==> config.mk <==
export PLATFORM = asap7
export DESIGN_NAME = slave_in_port
export DESIGN_NICKNAME = d
export VERILOG_FILES = /design/src/rtl/serial_bus_pkg.sv /design/src/rtl/serial_shift_rx.sv /design/src/rtl/slave_in_port.sv
export SDC_FILE = /design/constraint.sdc
export NUM_CORES = 1
export LEC_CHECK = 0
export ABC_AREA = 1
export ABC_CLOCK_PERIOD_IN_PS = 530
export BUFFER_PORTS_ARGS = -buffer_cell BUFx2_ASAP7_75t_R
export CAP_MARGIN = 20
export CORE_UTILIZATION = 60
export CORNER = WC
export CTS_BUF_LIST = BUFx16f_ASAP7_75t_R
export DETAILED_ROUTE_END_ITERATION = 16
export GPL_ROUTABILITY_DRIVEN = 1
export PLACE_DENSITY_LB_ADDON = 0.3
export RECOVER_POWER = 100
export SLEW_MARGIN = 10
export SYNTH_ARGS = -nofsm -noshare
export SYNTH_HDL_FRONTEND = slang
export SYNTH_SLANG_ARGS = --single-unit
==> constraint.sdc <==
# times in ps, capacitances in fF
create_clock -name clk -period 530 [get_ports clk]
set_clock_uncertainty 10 [all_clocks]
set_input_delay 26.5 -clock clk [delete_from_list [all_inputs] [get_ports clk]]
set_output_delay 26.5 -clock clk [all_outputs]
set_load 5 [all_outputs]
==> src/rtl/serial_bus_pkg.sv <==
// serial_bus_pkg: definitions shared by the serial-bus master and slave ports.
// Holds the default field widths, the bus instruction codes and the state
// encoding of the slave receive stage.
package serial_bus_pkg;

    localparam int ADDR_W  = 12;   // address bits, LSB-first
    localparam int WORD_W  = 8;    // data word bits, LSB-first
    localparam int BURST_W = 15;   // burst-length bits, LSB-first

    typedef enum logic [2:0] {
        S_READ    = 3'd1,
        S_WRITE   = 3'd2,
        S_B_READ  = 3'd3,
        S_B_WRITE = 3'd4
    } instr_e;

    typedef enum logic [2:0] {
        ST_IDLE,
        ST_ADDR_RX,
        ST_DISPATCH,
        ST_BURST_RX,
        ST_DATA_RX,
        ST_READ_WAIT
    } rx_state_e;

endpackage

==> src/rtl/serial_shift_rx.sv <==
// serial_shift_rx: LSB-first serial-to-parallel receiver with a bit counter.
// Ports:
//   clk, rst_n : clock, asynchronous active-low reset
//   clr        : synchronous clear of bits and counter (wins over en)
//   en         : sample bit_in this cycle
//   bit_in     : serial input bit
//   word       : bits received so far with the bit being sampled merged in,
//                so it is the complete word in the cycle done is high
//   done       : en is sampling the W-th bit of the current word
module serial_shift_rx #(
    parameter int W = 8
) (
    input  logic         clk,
    input  logic         rst_n,
    input  logic         clr,
    input  logic         en,
    input  logic         bit_in,
    output logic [W-1:0] word,
    output logic         done
);

    localparam int CW = (W > 1) ? $clog2(W) : 1;

    logic [W-1:0]  bits;
    logic [CW-1:0] cnt;

    // NOTE: word gets its full default before the single-bit override, so no latch is inferred.
    always_comb begin
        word      = bits;
        word[cnt] = bit_in;
    end

    assign done = en && (cnt == CW'(W - 1));

    // NOTE: registered state is only ever updated with non-blocking assignments.
    always_ff @(posedge clk or negedge rst_n) begin
        if (!rst_n) begin
            bits <= '0;
            cnt  <= '0;
        end else if (clr) begin
            bits <= '0;
            cnt  <= '0;
        end else if (en) begin
            bits <= word;
            cnt  <= done ? '0 : cnt + 1'b1;
        end
    end

endmodule

==> src/rtl/slave_in_port.sv <==
// slave_in_port: serial-bus slave receive stage.
// Deserialises address, burst length and write data for one selected slave,
// issues one-cycle write strobes to the memory core and hands read requests
// to the read-return port.
// Ports:
//   clk, rst_n        : clock, asynchronous active-low reset
//   sel               : slave select for this slave
//   addr_bus          : serial address bit
//   burst_size_bus    : serial burst-length bit
//   w_data_bus        : serial write-data bit, qualified by m_valid
//   m_b_tx_valid      : master is sending a burst length (burst read)
//   read_en           : master requests a read
//   tx_done           : master finished the write transfer
//   split_on          : master aborted the transaction
//   rd_done           : read-return port finished sending data
//   s_ready           : slave can accept serial bits (low while a read is pending)
//   mem_we, mem_addr, mem_wdata : one-cycle write strobe, address and data
//   rd_req, rd_addr, rd_len     : one-cycle read request, start address, word count
//   busy              : transaction in progress
module slave_in_port #(
    parameter int ADDR_W  = serial_bus_pkg::ADDR_W,
    parameter int WORD_W  = serial_bus_pkg::WORD_W,
    parameter int BURST_W = serial_bus_pkg::BURST_W
) (
    input  logic               clk,
    input  logic               rst_n,
    input  logic               sel,
    input  logic               addr_bus,
    input  logic               burst_size_bus,
    input  logic               w_data_bus,
    input  logic               m_valid,
    input  logic               m_b_tx_valid,
    input  logic               read_en,
    input  logic               tx_done,
    input  logic               split_on,
    input  logic               rd_done,
    output logic               s_ready,
    output logic               mem_we,
    output logic [ADDR_W-1:0]  mem_addr,
    output logic [WORD_W-1:0]  mem_wdata,
    output logic               rd_req,
    output logic [ADDR_W-1:0]  rd_addr,
    output logic [BURST_W-1:0] rd_len,
    output logic               busy
);

    import serial_bus_pkg::*;

    rx_state_e state, state_next;

    logic               abort;
    logic               addr_done, len_done, data_done;
    logic               single_rd;
    logic [ADDR_W-1:0]  addr_word, cur_addr;
    logic [BURST_W-1:0] len_word;
    logic [WORD_W-1:0]  data_word;

    // Losing the select or a split kills any transaction in flight; the
    // shifters are gated with it so a word completing in the same cycle is
    // discarded along with the rest.
    assign abort = (state != ST_IDLE) && (split_on || !sel);

    // Each shifter is held clear outside its own state, so its bit count
    // always starts at zero and partial words are dropped on exit.
    serial_shift_rx #(.W(ADDR_W)) u_addr_rx (
        .clk    (clk),
        .rst_n  (rst_n),
        .clr    (state != ST_ADDR_RX),
        .en     ((state == ST_ADDR_RX) && !abort),
        .bit_in (addr_bus),
        .word   (addr_word),
        .done   (addr_done)
    );

    serial_shift_rx #(.W(BURST_W)) u_len_rx (
        .clk    (clk),
        .rst_n  (rst_n),
        .clr    (state != ST_BURST_RX),
        .en     ((state == ST_BURST_RX) && !abort),
        .bit_in (burst_size_bus),
        .word   (len_word),
        .done   (len_done)
    );

    serial_shift_rx #(.W(WORD_W)) u_data_rx (
        .clk    (clk),
        .rst_n  (rst_n),
        .clr    (state != ST_DATA_RX),
        .en     ((state == ST_DATA_RX) && m_valid && !abort),
        .bit_in (w_data_bus),
        .word   (data_word),
        .done   (data_done)
    );

    assign single_rd = (state == ST_DISPATCH) && !abort && read_en && !m_b_tx_valid;
    assign busy      = (state != ST_IDLE);

    always_comb begin
        state_next = state;
        if (abort) begin
            state_next = ST_IDLE;
        end else begin
            unique case (state)
                ST_IDLE:      if (sel) state_next = ST_ADDR_RX;
                ST_ADDR_RX:   if (addr_done) state_next = ST_DISPATCH;
                ST_DISPATCH: begin
                    if (read_en && !m_b_tx_valid) state_next = ST_READ_WAIT;
                    else if (m_b_tx_valid)        state_next = ST_BURST_RX;
                    else                          state_next = ST_DATA_RX;
                end
                ST_BURST_RX:  if (len_done) state_next = ST_READ_WAIT;
                // A word finishing together with tx_done is still strobed,
                // since the write path below keys off data_done alone.
                ST_DATA_RX:   if (tx_done) state_next = ST_IDLE;
                ST_READ_WAIT: if (rd_done) state_next = ST_IDLE;
                default:      state_next = ST_IDLE;
            endcase
        end
    end

    always_ff @(posedge clk or negedge rst_n) begin
        if (!rst_n) state <= ST_IDLE;
        else        state <= state_next;
    end

    // Current address: loaded when the address completes, then advanced
    // (wrapping naturally at ADDR_W bits) after every written word.
    always_ff @(posedge clk or negedge rst_n) begin
        if (!rst_n) begin
            cur_addr <= '0;
        end else if (addr_done) begin
            cur_addr <= addr_word;
        end else if (data_done) begin
            cur_addr <= cur_addr + 1'b1;
        end
    end

    // Registered outputs: strobes last one cycle, their payloads hold until
    // the next strobe. s_ready follows the next state so it is low for
    // exactly the READ_WAIT cycles and rises on the first edge after reset.
    always_ff @(posedge clk or negedge rst_n) begin
        if (!rst_n) begin
            s_ready   <= 1'b0;
            mem_we    <= 1'b0;
            mem_addr  <= '0;
            mem_wdata <= '0;
            rd_req    <= 1'b0;
            rd_addr   <= '0;
            rd_len    <= '0;
        end else begin
            s_ready <= (state_next != ST_READ_WAIT);
            mem_we  <= data_done;
            rd_req  <= single_rd || len_done;
            if (data_done) begin
                mem_addr  <= cur_addr;
                mem_wdata <= data_word;
            end
            if (single_rd) begin
                rd_addr <= cur_addr;
                rd_len  <= BURST_W'(1);
            end else if (len_done) begin
                rd_addr <= cur_addr;
                rd_len  <= (len_word == '0) ? BURST_W'(1) : len_word;
            end
        end
    end

endmodule

==> summary.md, run 1 <==
| Metric | Value |
|---|---|
| # placed instances | 906 |
| Yosys top cell by area | DFFASRHQNx1 |
| Finish-stage setup viols | 0 |
| Total congestion overflow | 0 |
| Total GRT Usage | 10.3% |
| Main combinational cell family by area after synthesis | simple AND/OR/NAND/NOR gates |
| Share of cells above drive strength 1 | 20.2% |
| Slowest-stage cell, CP | DFFASRHQNx1 |
| Port Buffer Count | 62 |
| Max Freq | 1980 MHz |
| CTS H-tree depth | 3 |
| DRC Markers | 0 |
| Worst R2R Path Depth | 9 |
| Layout area overhead | 15.5% |
| Fin crit share | 95.5% |
| Largest net degree at the start of global routing | 64 |
| # fillers | 730 |
| Cells after Synth | 667 |
| Mapped Area | 89.7 µm² |
| First drt pass iteration count | 4 |
| Endpoints failing hold | 0 |
| First-pass GRT wire length | 2.67 mm |
| Avg Cell Area, Syn | 0.134 µm² |
| Routed len/inst | 1.77 µm |
| Clock Sinks | 109 |
| Commonest cells after routing, fill and taps aside | 129 x INVx1, 109 x DFFASRHQNx1, 109 x TIEHIx1 |
| Synthesized-area fraction occupied by adder cells | 0% |
| Setup crit end kind | register |
| Yosys Warn Count | 1 |
| Antenna Nets Post-Route | 0 |
| Slew Viols, Final | 64 |
| Critical path type | reg2reg |
| Clock latency on the worst-skew pair | 67 ps |
| CP arrival | 530 ps |
| Reg-to-reg setup timing slack | 24 ps |
| Max Root-Sink Buffers | 2 |
| Nets | 843 |
| Core Area | 144 µm² |
| Setup_tns | 0 ps |
| CP Launch Type | register |
| Crit-path max cell delay | 111 ps |
| RSZ-0062 raised after global routing | false |
| Failing checks | slew limit |
| Routability Congestion | 0.573 |
| Multi-input gate area | 39.2 µm² |
| Post-layout min period | 506 ps |
| VDD IR max | 1680 µV |
| DRT iter0 DRCs | 87 |
| Status | finished with violations |
| Die X | 14.2 µm |
| Inserted Clock Buffers | 9 |
| Pleak | 1.12 µW |
| Hold Crit Class | in2reg |
| Initial Utilization | 62.1% |
| Vias in the first global route | 5626 |
| Total Routed Length | 1.63 mm |
| Area fraction of the dominant cell type after synthesis | 46.1% |
| Slew @ Worst Pin | 447 ps |
| Most common cell after layout, fill and taps aside | INVx1 |
| Slew HR | -39.7% |
| Via/cell ratio | 6.66 |
| Crit path top cell by count | NOR2x1 |
| Io pins | 63 |
| Post-synthesis xor/xnor area fraction | 0.715% |
| Power Total | 346 µW |
| CTS root buf | BUFx16f |
| Number of synthesized register bits | 109 |
| Crit Path Max Fanout | 13 |
| CTS tree | done |
| CP bufs+invs | 3 |
| Layout Cells excl Fill | 924 |
| FF+latch area | 41.3 µm² |
| Delay-heaviest family, CP | simple AND/OR/NAND/NOR gates |
| Number of cells on the critical path | 9 |
| Req. time, crit path | 554 ps |
| Seq/Total Area, Yosys | 46.1% |
| Detailed-route via count | 6155 |
| Die Area | 202 µm² |
| Simple-Gate Fraction of Synth Area | 22.5% |
| DP HPWL | 1.25 mm |
| Post-synth cell types | 33 |
| Complex-gate fraction of the synthesized area | 20.5% |
| N_diodes | 0 |
| # rows | 44 |
| Crit path cell chain | INVx2 > AND3x1 > INVx1 > NOR2x1 > NAND2x2 > BUFx3 > NOR2x1 > AND2x2 > OAI21x1 |
| CTS clock-pin slew for the worst setup and hold paths | 19 ps |
| Die height | 14.2 µm |
| Worst Hold Path Cells | 4 |
| Max-capacitance violation count | 0 |
| Power per cell area | 3340 nW/µm² |
| Top cells by area, synth | DFFASRHQNx1 46%, NAND2x1 6.9%, NOR2x1 6.5%, INVx1 6.2%, AO21x1 5.2% |
==> cell families after synthesis <==
logic type	after synthesis
AND/OR/NAND/NOR	215
buffers and inverters	170
AO/OA/AOI/OAI	168
flip-flops	109
XOR/XNOR	4
other	1
==> report_power, final <==
| group | switching [µW] | internal, µW |
|---|---|---|
| Clock | 75.2 | 96.6 |
| Sequential | 3.41 | 122 |
| Combinational | 31.9 | 15.4 |
==> area by class of cell <==
cell class                      count  share of cell area, %
Clock inverter                      7                  0.788
Multi-Input combinational cell    387                   37.9
Tie cell                          109                   4.60
Clock buffer                        9                   2.79
Tap cell                           88                   2.48
Timing Repair Buffer               81                   5.76
Sequential cell                   109                   39.9
Inverter                          134                   5.81
==> layer usage <==
layer  track usage (%)  wire (µm)
M6                   0          0
M2                22.2        543
M3                22.5        889
M7                   0          0
M4                2.06        143
M5                3.20         54
==> sequential cells by signal, indices dropped and copies added, names as in the netlist <==
name / flops
u_len_rx.bits: 15
s_ready: 1
mem_addr: 12
rd_addr: 12
state: 3
rd_len: 15
u_addr_rx.bits: 11
u_data_rx.bits: 7
u_len_rx.cnt: 4
rd_req: 1
mem_we: 1
mem_wdata: 8
cur_addr: 12
u_addr_rx.cnt: 4
u_data_rx.cnt: 3
==> worst reg2reg max path, delay by kind of cell (launching register included) <==
family	cells	stage delay (ps)
flip-flops	1	111
AO/OA/AOI/OAI	1	18
AND/OR/NAND/NOR	5	201
buffers and inverters	3	132
==> cell usage after synthesis, drive strengths merged <==
| cell | instances |
|---|---|
| OA211 | 9 |
| DFFASRHQN | 109 |
| AND4 | 4 |
| AOI22 | 2 |
| OR3 | 18 |
| TIEHI | 1 |
| AND3 | 14 |
| AO22 | 26 |
| AOI21 | 7 |
| OAI21 | 34 |
| NOR2 | 70 |
| BUF | 36 |
| NAND3 | 8 |
| AO21 | 61 |
| INV | 134 |
| NOR3 | 2 |
| NAND2 | 76 |
| OR4 | 2 |
| OAI22 | 9 |
| OA21 | 16 |
| AO32 | 4 |
| XOR2 | 4 |
| AND2 | 21 |
==> repair_timing <==
item                                    4_1_cts  5_1_grt
endpoints found under the setup margin        1        0
gates resized for setup                       1        0
setup buffers                                 0        0
hold buffers                                  1        1
hold endpoints to repair                      1        2
==> path summary, 6_finish.rpt <==
check	endpoint	from
worst max-delay path	cur_addr[1]	state[2]
worst min-delay path	cur_addr[11]	addr_bus
worst max register to register	cur_addr[1]	state[2]
worst min register to register	u_len_rx.bits[10]	u_len_rx.bits[10]
max in group asynchronous	u_addr_rx.cnt[1]	rst_n
min in group asynchronous	rd_addr[1]	rst_n
==> through the flow <==
stage / worst slack (ps) / instance area (µm²) / util (%) / hold WS [ps]
4_1_cts: 28.3 / 104 / 71.8 / 2.37
3_3_place_gp: 18.9 / 99.9 / 69.2 / 62.8
6_report: 24.1 / 104 / 71.8 / 16.9
2_1_floorplan: 63.8 / 94.4 / - / -11.7
5_1_grt: 4.24 / 104 / 71.8 / 16.3
3_5_place_dp: 3.06 / 99.9 / 69.2 / 63.0
Note: power is estimated with default switching activity, not from simulation.
==> run 2: changes to the inputs <==
CORE_UTILIZATION = 61   (was 60)
SYNTH_HIERARCHICAL = 1   (was unset)
SYNTH_MINIMUM_KEEP_SIZE = 0   (was unset)
==> summary.md, run 2 <==
| Metric | Value |
|---|---|
| Total Routed Length | 1.83 mm (+12%) |
| Worst Setup EP | cur_addr[6] |
| Worst R2R Path Depth | 9 (unchanged) |
| Pleak | 1.29 µW (+15%) |
| Slowest-stage cell, CP | DFFASRHQNx1 |
| Yosys Warn Count | 35 (+34) |
| Crit path top cell by count | AND3x1 |
| Combinational share of power | 17.5% (+3.6 points) |
| # fillers | 850 (+16%) |
| Pre-CTS WS | 12.9 ps (+9.84 ps) |
| Routed len/inst | 1.81 µm (+2.6%) |
| Post-synth cell types | 39 (+18%) |
| Nets | 925 (+9.7%) |
| Crit Path Max Fanout | 43 (+30) |
| Die X | 14.9 µm (+5.0%) |
| Worst r2r src | state[2] |
| CP arrival | 566 ps (+37 ps) |
| Top cells by area, synth | DFFASRHQNx1 41%, OAI21x1 12%, NAND2x1 6.3%, NOR2x1 5.8%, INVx1 4.8% |
| Hold Crit Class | in2reg |
| Share of cells above drive strength 1 | 20.2% (-0.063 points) |
| Endpoints failing hold | 0 (unchanged) |
| CP Launch Type | register |
| Slew HR | -8.13% (+32 points) |
| Post-layout util | 69.9% (-1.9 points) |
| # rows | 47 (+6.8%) |
| M2 wire length | 663 µm (+22%) |
| Number of synthesized register bits | 111 (+1.8%) |
| Area fraction of the dominant cell type after synthesis | 41.2% (-4.9 points) |
| Max-capacitance violation count | 0 (unchanged) |
| Total congestion overflow | 0 (unchanged) |
| Yosys top cell by area | DFFASRHQNx1 |
| Post-layout min period | 519 ps (+13.3 ps) |
| CP bufs+invs | 3 (unchanged) |
| DP HPWL | 1.40 mm (+12%) |
| Vias in the first global route | 6398 (+14%) |
| Req. time, crit path | 577 ps (+23 ps) |
| Crit-path max cell delay | 98 ps (-13 ps) |
| Total GRT Usage | 10.4% (+0.071 points) |
| Cells after Synth | 744 (+12%) |
| Power per cell area | 3420 nW/µm² (+2.4%) |
| # Post-CTS Setup Buffers | 0 (unchanged) |
| Psw | 132 µW (+19%) |
| Mapped Area | 102 µm² (+14%) |
| Crit. Startpoint | state[2] |
| # placed instances | 993 (+9.6%) |
| FF+latch area | 42.1 µm² (+1.8%) |
| R2R Path End | cur_addr[6] |
| CTS root buf | BUFx16f |
| Internal power | 259 µW (+10%) |
| CTS clock-pin slew for the worst setup and hold paths | 19 ps (about the same) |
| First-pass GRT wire length | 3.08 mm (+16%) |
| Clock Sinks | 111 (+1.8%) |
| Detailed-route via count | 6830 (+11%) |
| Critical path type | reg2reg |
| First drt pass iteration count | 4 (unchanged) |
| Most frequent cell after synthesis | INVx1 |
| Clk pwr share | 45.2% (-4.5 points) |
| WL M4 | 186 µm (+30%) |
| Setup slack after layout | 10.8 ps (-13.3 ps) |
| Io pins | 63 (unchanged) |
| Reg-to-reg setup timing slack | 11 ps (-13 ps) |
| Top_reg_cell synth | DFFASRHQNx1 |
| Multi-input gate area | 47.4 µm² (+21%) |
| Layout area overhead | 12.0% |
| Avg Cell Area, Syn | 0.137 µm² (+2.1%) |
| Most frequent cells after synthesis | 113 x INVx1, 111 x DFFASRHQNx1, 107 x OAI21x1, 73 x NAND2x1, 68 x NOR2x1 |
| Hold Slack | 5.32 ps (-11.5 ps) |
| Seq pwr share | 37.3% (+0.9 points) |
| CTS H-tree depth | 3 (unchanged) |
| Inserted Clock Buffers | 9 (unchanged) |
| Routability Congestion | 0.612 (+6.8%) |
| Die Area | 223 µm² (+10%) |
| RSZ-0062 raised after global routing | true |
| Port Buffer Count | 62 (unchanged) |
| Power Total | 391 µW (+13%) |
| Top layer used by detailed routing | M5 |
| Failing checks | slew limit |
| Delay-heaviest family, CP | simple AND/OR/NAND/NOR gates |
| Fin crit share | 98.0% (+2.5 points) |
| Commonest cells after routing, fill and taps aside | 117 x INVx1, 111 x DFFASRHQNx1, 111 x TIEHIx1 |
| DRT iter0 DRCs | 201 (+130%) |
| Via/cell ratio | 6.75 (+1.3%) |
| Max Freq | 1930 MHz (-2.6%) |
| Max Root-Sink Buffers | 2 (unchanged) |
| Routed wl M3 | 954 µm (+7.3%) |
| Layout Cells excl Fill | 1012 (+9.5%) |
| Slew @ Worst Pin | 346 ps (-101 ps) |
| Crit path cell chain | INVx2 > AND3x1 > AND3x1 > INVx1 > NOR2x1 > BUFx6f > NOR2x2 > AO22x1 > AO21x1 |
| Core Area | 164 µm² (+13%) |
| Status | finished with violations |
| DRC Markers | 0 (unchanged) |
| Finish-stage setup viols | 0 (unchanged) |
| N_diodes | 0 (unchanged) |
| Asr flop ratio synth | 100% (unchanged) |
| Biggest regs | rd_len (15), u_len_rx/bits (15) |
| Number of cells on the critical path | 9 (unchanged) |
| Antenna Nets Post-Route | 0 (unchanged) |
| Die height | 14.9 µm (+5.0%) |
| Clock latency on the worst-skew pair | 68 ps (about the same) |
| Largest net degree at the start of global routing | 49 (-23%) |
| Slew Viols, Final | 49 (-23%) |
| Most common cell after layout, fill and taps aside | INVx1 |
| Seq/Total Area, Yosys | 41.2% (-4.9 points) |
| Sw frac | 33.6% (+1.7 points) |
| CTS tree | done |
| Setup crit end kind | register |
| Initial Utilization | 62.4% (+0.25 points) |
| VDD IR max | 2270 µV (+35%) |
-- run 2: cell count changes after synthesis, moves of 11 or more --
cell / change
INVx1: -14
OAI21x1: +73
OA21x2: -11
NAND3x1: +11
BUFx2: -11
OR3x1: +22
AO22x1: -20
-- run 2: worst min-delay path: stages --
cell      delay [ps]
BUFx2             27
AOI211x1          30
AOI21x1           19
-- run 2: cells by family (layout without fill, tap and decap cells) --
logic type | count (synthesis) | count (layout) | synth area share [%]
xor+xnor | 7 | 7 | 1.10
buf+inv | 176 | 243 | 11.9
compound gates | 186 | 186 | 20.3
flops | 111 | 111 | 41.2
other cells | 4 | 111 | 0.171
simple gates | 260 | 260 | 25.4
-- run 2: final cells by class --
class | instances | share of cell area [%]
clock buffer | 9 | 2.52
inverter | 140 | 6.01
clock inverter | 7 | 0.955
tie | 111 | 4.24
tap | 94 | 2.39
timing repair buffer | 87 | 5.69
sequential | 111 | 36.8
multi-input combinational | 453 | 41.4
-- run 2: what timing repair did --
| action | 4_1_cts | 5_1_grt |
|---|---|---|
| hold buffers | 3 | 0 |
| hold endpoints to repair | 49 | 0 |
| gates resized for setup | 0 | 2 |
| endpoints found under the setup margin | 0 | 18 |
-- run 2: worst min-delay path by stage --
stage / from / to / slack, ps / cells past startpoint
after CTS: sel / state[0] / 3 / 3
after global placement: rst_n / u_data_rx/cnt[0] / 60 / 1
after floorplan: rst_n / cur_addr[0] / -12 / 0
after detailed placement: rst_n / u_data_rx/cnt[2] / 62 / 1
after global routing: sel / state[0] / 5 / 3
final: sel / state[0] / 5 / 3
-- run 2: through the flow --
step,setup TNS (ps),area (µm²)
6_report,0,114
5_1_grt,-1.80,114
2_1_floorplan,0,107
4_1_cts,0,115
3_5_place_dp,0,111
3_3_place_gp,0,111
-- run 2: routing by layer --
layer	vias to the layer above	GRT usage, %
M1	2562	-
M6	0	0
M2	3796	23.8
M7	-	0
M4	38	2.98
M5	0	1.64
M3	434	22.0
-- run 2: power by group through the flow --
| stage | Combinational [µW] | Clock (µW) | Sequential (µW) |
|---|---|---|---|
| 2_1_floorplan | 56.0 | 0 | 148 |
| 3_3_place_gp | 66.5 | 0 | 148 |
| 3_5_place_dp | 67.6 | 0 | 149 |
| 4_1_cts | 68.1 | 178 | 146 |
| 5_1_grt | 71.8 | 184 | 146 |
| 6_report | 68.4 | 177 | 146 |
==> run 3: changes to the inputs <==
ABC_CLOCK_PERIOD_IN_PS = 450   (was 530)
CORE_ASPECT_RATIO = 0.75   (was unset)
CORE_UTILIZATION = 55   (was 61)
PLACE_DENSITY = 0.79   (was unset)
PLACE_DENSITY_LB_ADDON = unset   (was 0.3)
clock period = 450 ps   (was 530 ps; I/O delays follow)
==> summary.md, run 3 (synthesis gave the netlist of run 2 again) <==
| Metric | Value |
|---|---|
| Status | finished with violations |
| Failing checks | slew limit, setup timing |
| Slew @ Worst Pin | 376 ps (+29.8 ps) |
| Inserted Clock Buffers | 9 (unchanged) |
| RSZ-0062 raised after global routing | true |
| # fillers | 954 (+12%) |
| N_diodes | 0 (unchanged) |
| Largest net degree at the start of global routing | 56 (+14%) |
| CTS H-tree depth | 3 (unchanged) |
| Slew Viols, Final | 56 (+14%) |
| # rows | 43 (-8.5%) |
| Post-layout util | 66.4% (-3.5 points) |
| Vias in the first global route | 6255 (-2.2%) |
| Finish-stage setup viols | 1 (+1) |
| CP bufs+invs | 4 (+1) |
| Biggest regs | rd_len (15), u_len_rx/bits (15) |
| Port Buffer Count | 62 (unchanged) |
| Crit path cell chain | INVx1 > AND3x2 > AND2x2 > INVx6 > NOR2x2 > INVx2 > OAI21x1 > BUFx6f > NOR2x1 > AOI21x1 |
| Post-layout min period | 451 ps (-67.7 ps) |
| DRT iter0 DRCs | 124 (-38%) |
| Total congestion overflow | 0 (unchanged) |
| Clock latency on the worst-skew pair | 70 ps (+2 ps) |
| Layout area overhead | 18.2% |
| Hold Crit Class | in2reg |
| Delay-heaviest family, CP | simple AND/OR/NAND/NOR gates |
| Power per cell area | 3990 nW/µm² (+17%) |
| Setup crit end kind | register |
| Core Area | 182 µm² (+11%) |
| CTS clock-pin slew for the worst setup and hold paths | 23 ps (+4 ps) |
| Total GRT Usage | 9.80% (-0.56 points) |
| First-pass GRT wire length | 3.15 mm (+2.2%) |
| CTS tree | done |
| Total Routed Length | 1.96 mm (+6.8%) |
| Power Total | 482 µW (+23%) |
| Max Root-Sink Buffers | 2 (unchanged) |
| Commonest cells after routing, fill and taps aside | 120 x BUFx2, 111 x DFFASRHQNx1, 111 x TIEHIx1 |
| Share of cells above drive strength 1 | 27.0% (+6.9 points) |
| Die X | 17.7 µm (+19%) |
| Worst Hold Path Cells | 3 (unchanged) |
| Routed len/inst | 1.86 µm (+2.5%) |
| Slowest-stage cell, CP | DFFASRHQNx1 |
| Nets | 976 (+5.5%) |
| Layout Cells excl Fill | 1055 (+4.2%) |
| Io pins | 63 (unchanged) |
| Worst R2R Path Depth | 10 (+1) |
| Clock Sinks | 111 (unchanged) |
| Req. time, crit path | 473 ps (-104 ps) |
| Detailed-route via count | 7059 (+3.4%) |
| Max-capacitance violation count | 0 (unchanged) |
| CTS root buf | BUFx16f |
| Antenna Nets Post-Route | 0 (unchanged) |
| VDD IR max | 3460 µV (+53%) |
| Pleak | 1.44 µW (+12%) |
| Pre-CTS WS | -11.9 ps (-24.8 ps) |
| Die Area | 245 µm² (+9.7%) |
| Slew HR | -17.4% (-9.3 points) |
| DRC Markers | 0 (unchanged) |
| Initial Utilization | 56.2% (-6.2 points) |
| Fin crit share | 100% (+2.4 points) |
| Number of cells on the critical path | 10 (+1) |
| Max Freq | 2220 MHz (+15%) |
| Most common cell after layout, fill and taps aside | BUFx2 |
| Routability Congestion | 0.554 (-9.5%) |
| # placed instances | 1026 (+3.3%) |
| DP HPWL | 1.47 mm (+4.6%) |
| Crit-path max cell delay | 101 ps (+3 ps) |
| Endpoints failing hold | 0 (unchanged) |
| Crit Path Max Fanout | 6 (-86%) |
| First drt pass iteration count | 4 (unchanged) |
| Setup slack after layout | -1.43 ps (-12.3 ps) |
| CP arrival | 475 ps (-92 ps) |
| CP Launch Type | register |
| Critical path type | reg2reg |
| Via/cell ratio | 6.69 (-0.86%) |
| Die height | 13.8 µm (-7.6%) |
run 3: power breakdown:
part	switching [µW]	internal, µW
Clock	104	120
Sequential	4.79	166
Combinational	58.4	27.7
run 3: path summary, 6_finish.rpt:
check,start,endpoint,slack (ps)
max,state[1],rd_addr[0],-1
min,addr_bus,u_addr_rx/bits[4],5
max reg2reg,state[1],rd_addr[0],-1
min reg2reg,rd_addr[9],rd_addr[9],71
max in group asynchronous,rst_n,rd_len[9],124
min in group asynchronous,rst_n,rd_addr[10],49
run 3: what timing repair did:
| item | 4_1_cts | 5_1_grt |
|---|---|---|
| pin swaps | 2 | 2 |
| cloned | 0 | 1 |
| setup buffers | 2 | 6 |
| gates resized for setup | 3 | 16 |
| hold endpoints to repair | 57 | 0 |
| setup endpoints to repair | 27 | 36 |
| hold buffers | 4 | 0 |
run 3: through the flow:
stage | hold slack [ps] | area [µm²] | TNS, ps
floorplan | -15.7 | 107 | -648
global placement | 54.1 | 114 | -26.3
detailed placement | 52.6 | 114 | -153
CTS | 0.576 | 120 | -1.84
global route | 6.44 | 121 | -48.4
finish | 4.83 | 121 | -1.43
run 3: tightest hold or removal path, cell delays in order:
cell     delay [ps]
BUFx2            39
OAI21x1          32
OAI21x1          14
run 3: cell type report:
class / instances / area [µm²] / area share (%)
flip-flops and latches: 111 / 42.1 / 34.9
clock buffers: 9 / 2.89 / 2.39
clock inverters: 7 / 2.16 / 1.79
multi-input cells: 453 / 48.3 / 40.0
inverters: 140 / 7.06 / 5.85
well taps: 86 / 2.51 / 2.08
repair buffers: 138 / 10.8 / 8.99
tie cells: 111 / 4.86 / 4.02
run 3: per-layer routing:
| metal | vias to the layer above | track usage [%] | wire (µm) |
|---|---|---|---|
| M4 | 38 | 2.60 | 215 |
| M1 | 2664 | - | - |
| M7 | - | 0 | 0 |
| M5 | 0 | 1.59 | 28 |
| M3 | 468 | 18.1 | 912 |
| M2 | 3889 | 26.0 | 801 |
| M6 | 0 | 0 | 0 |
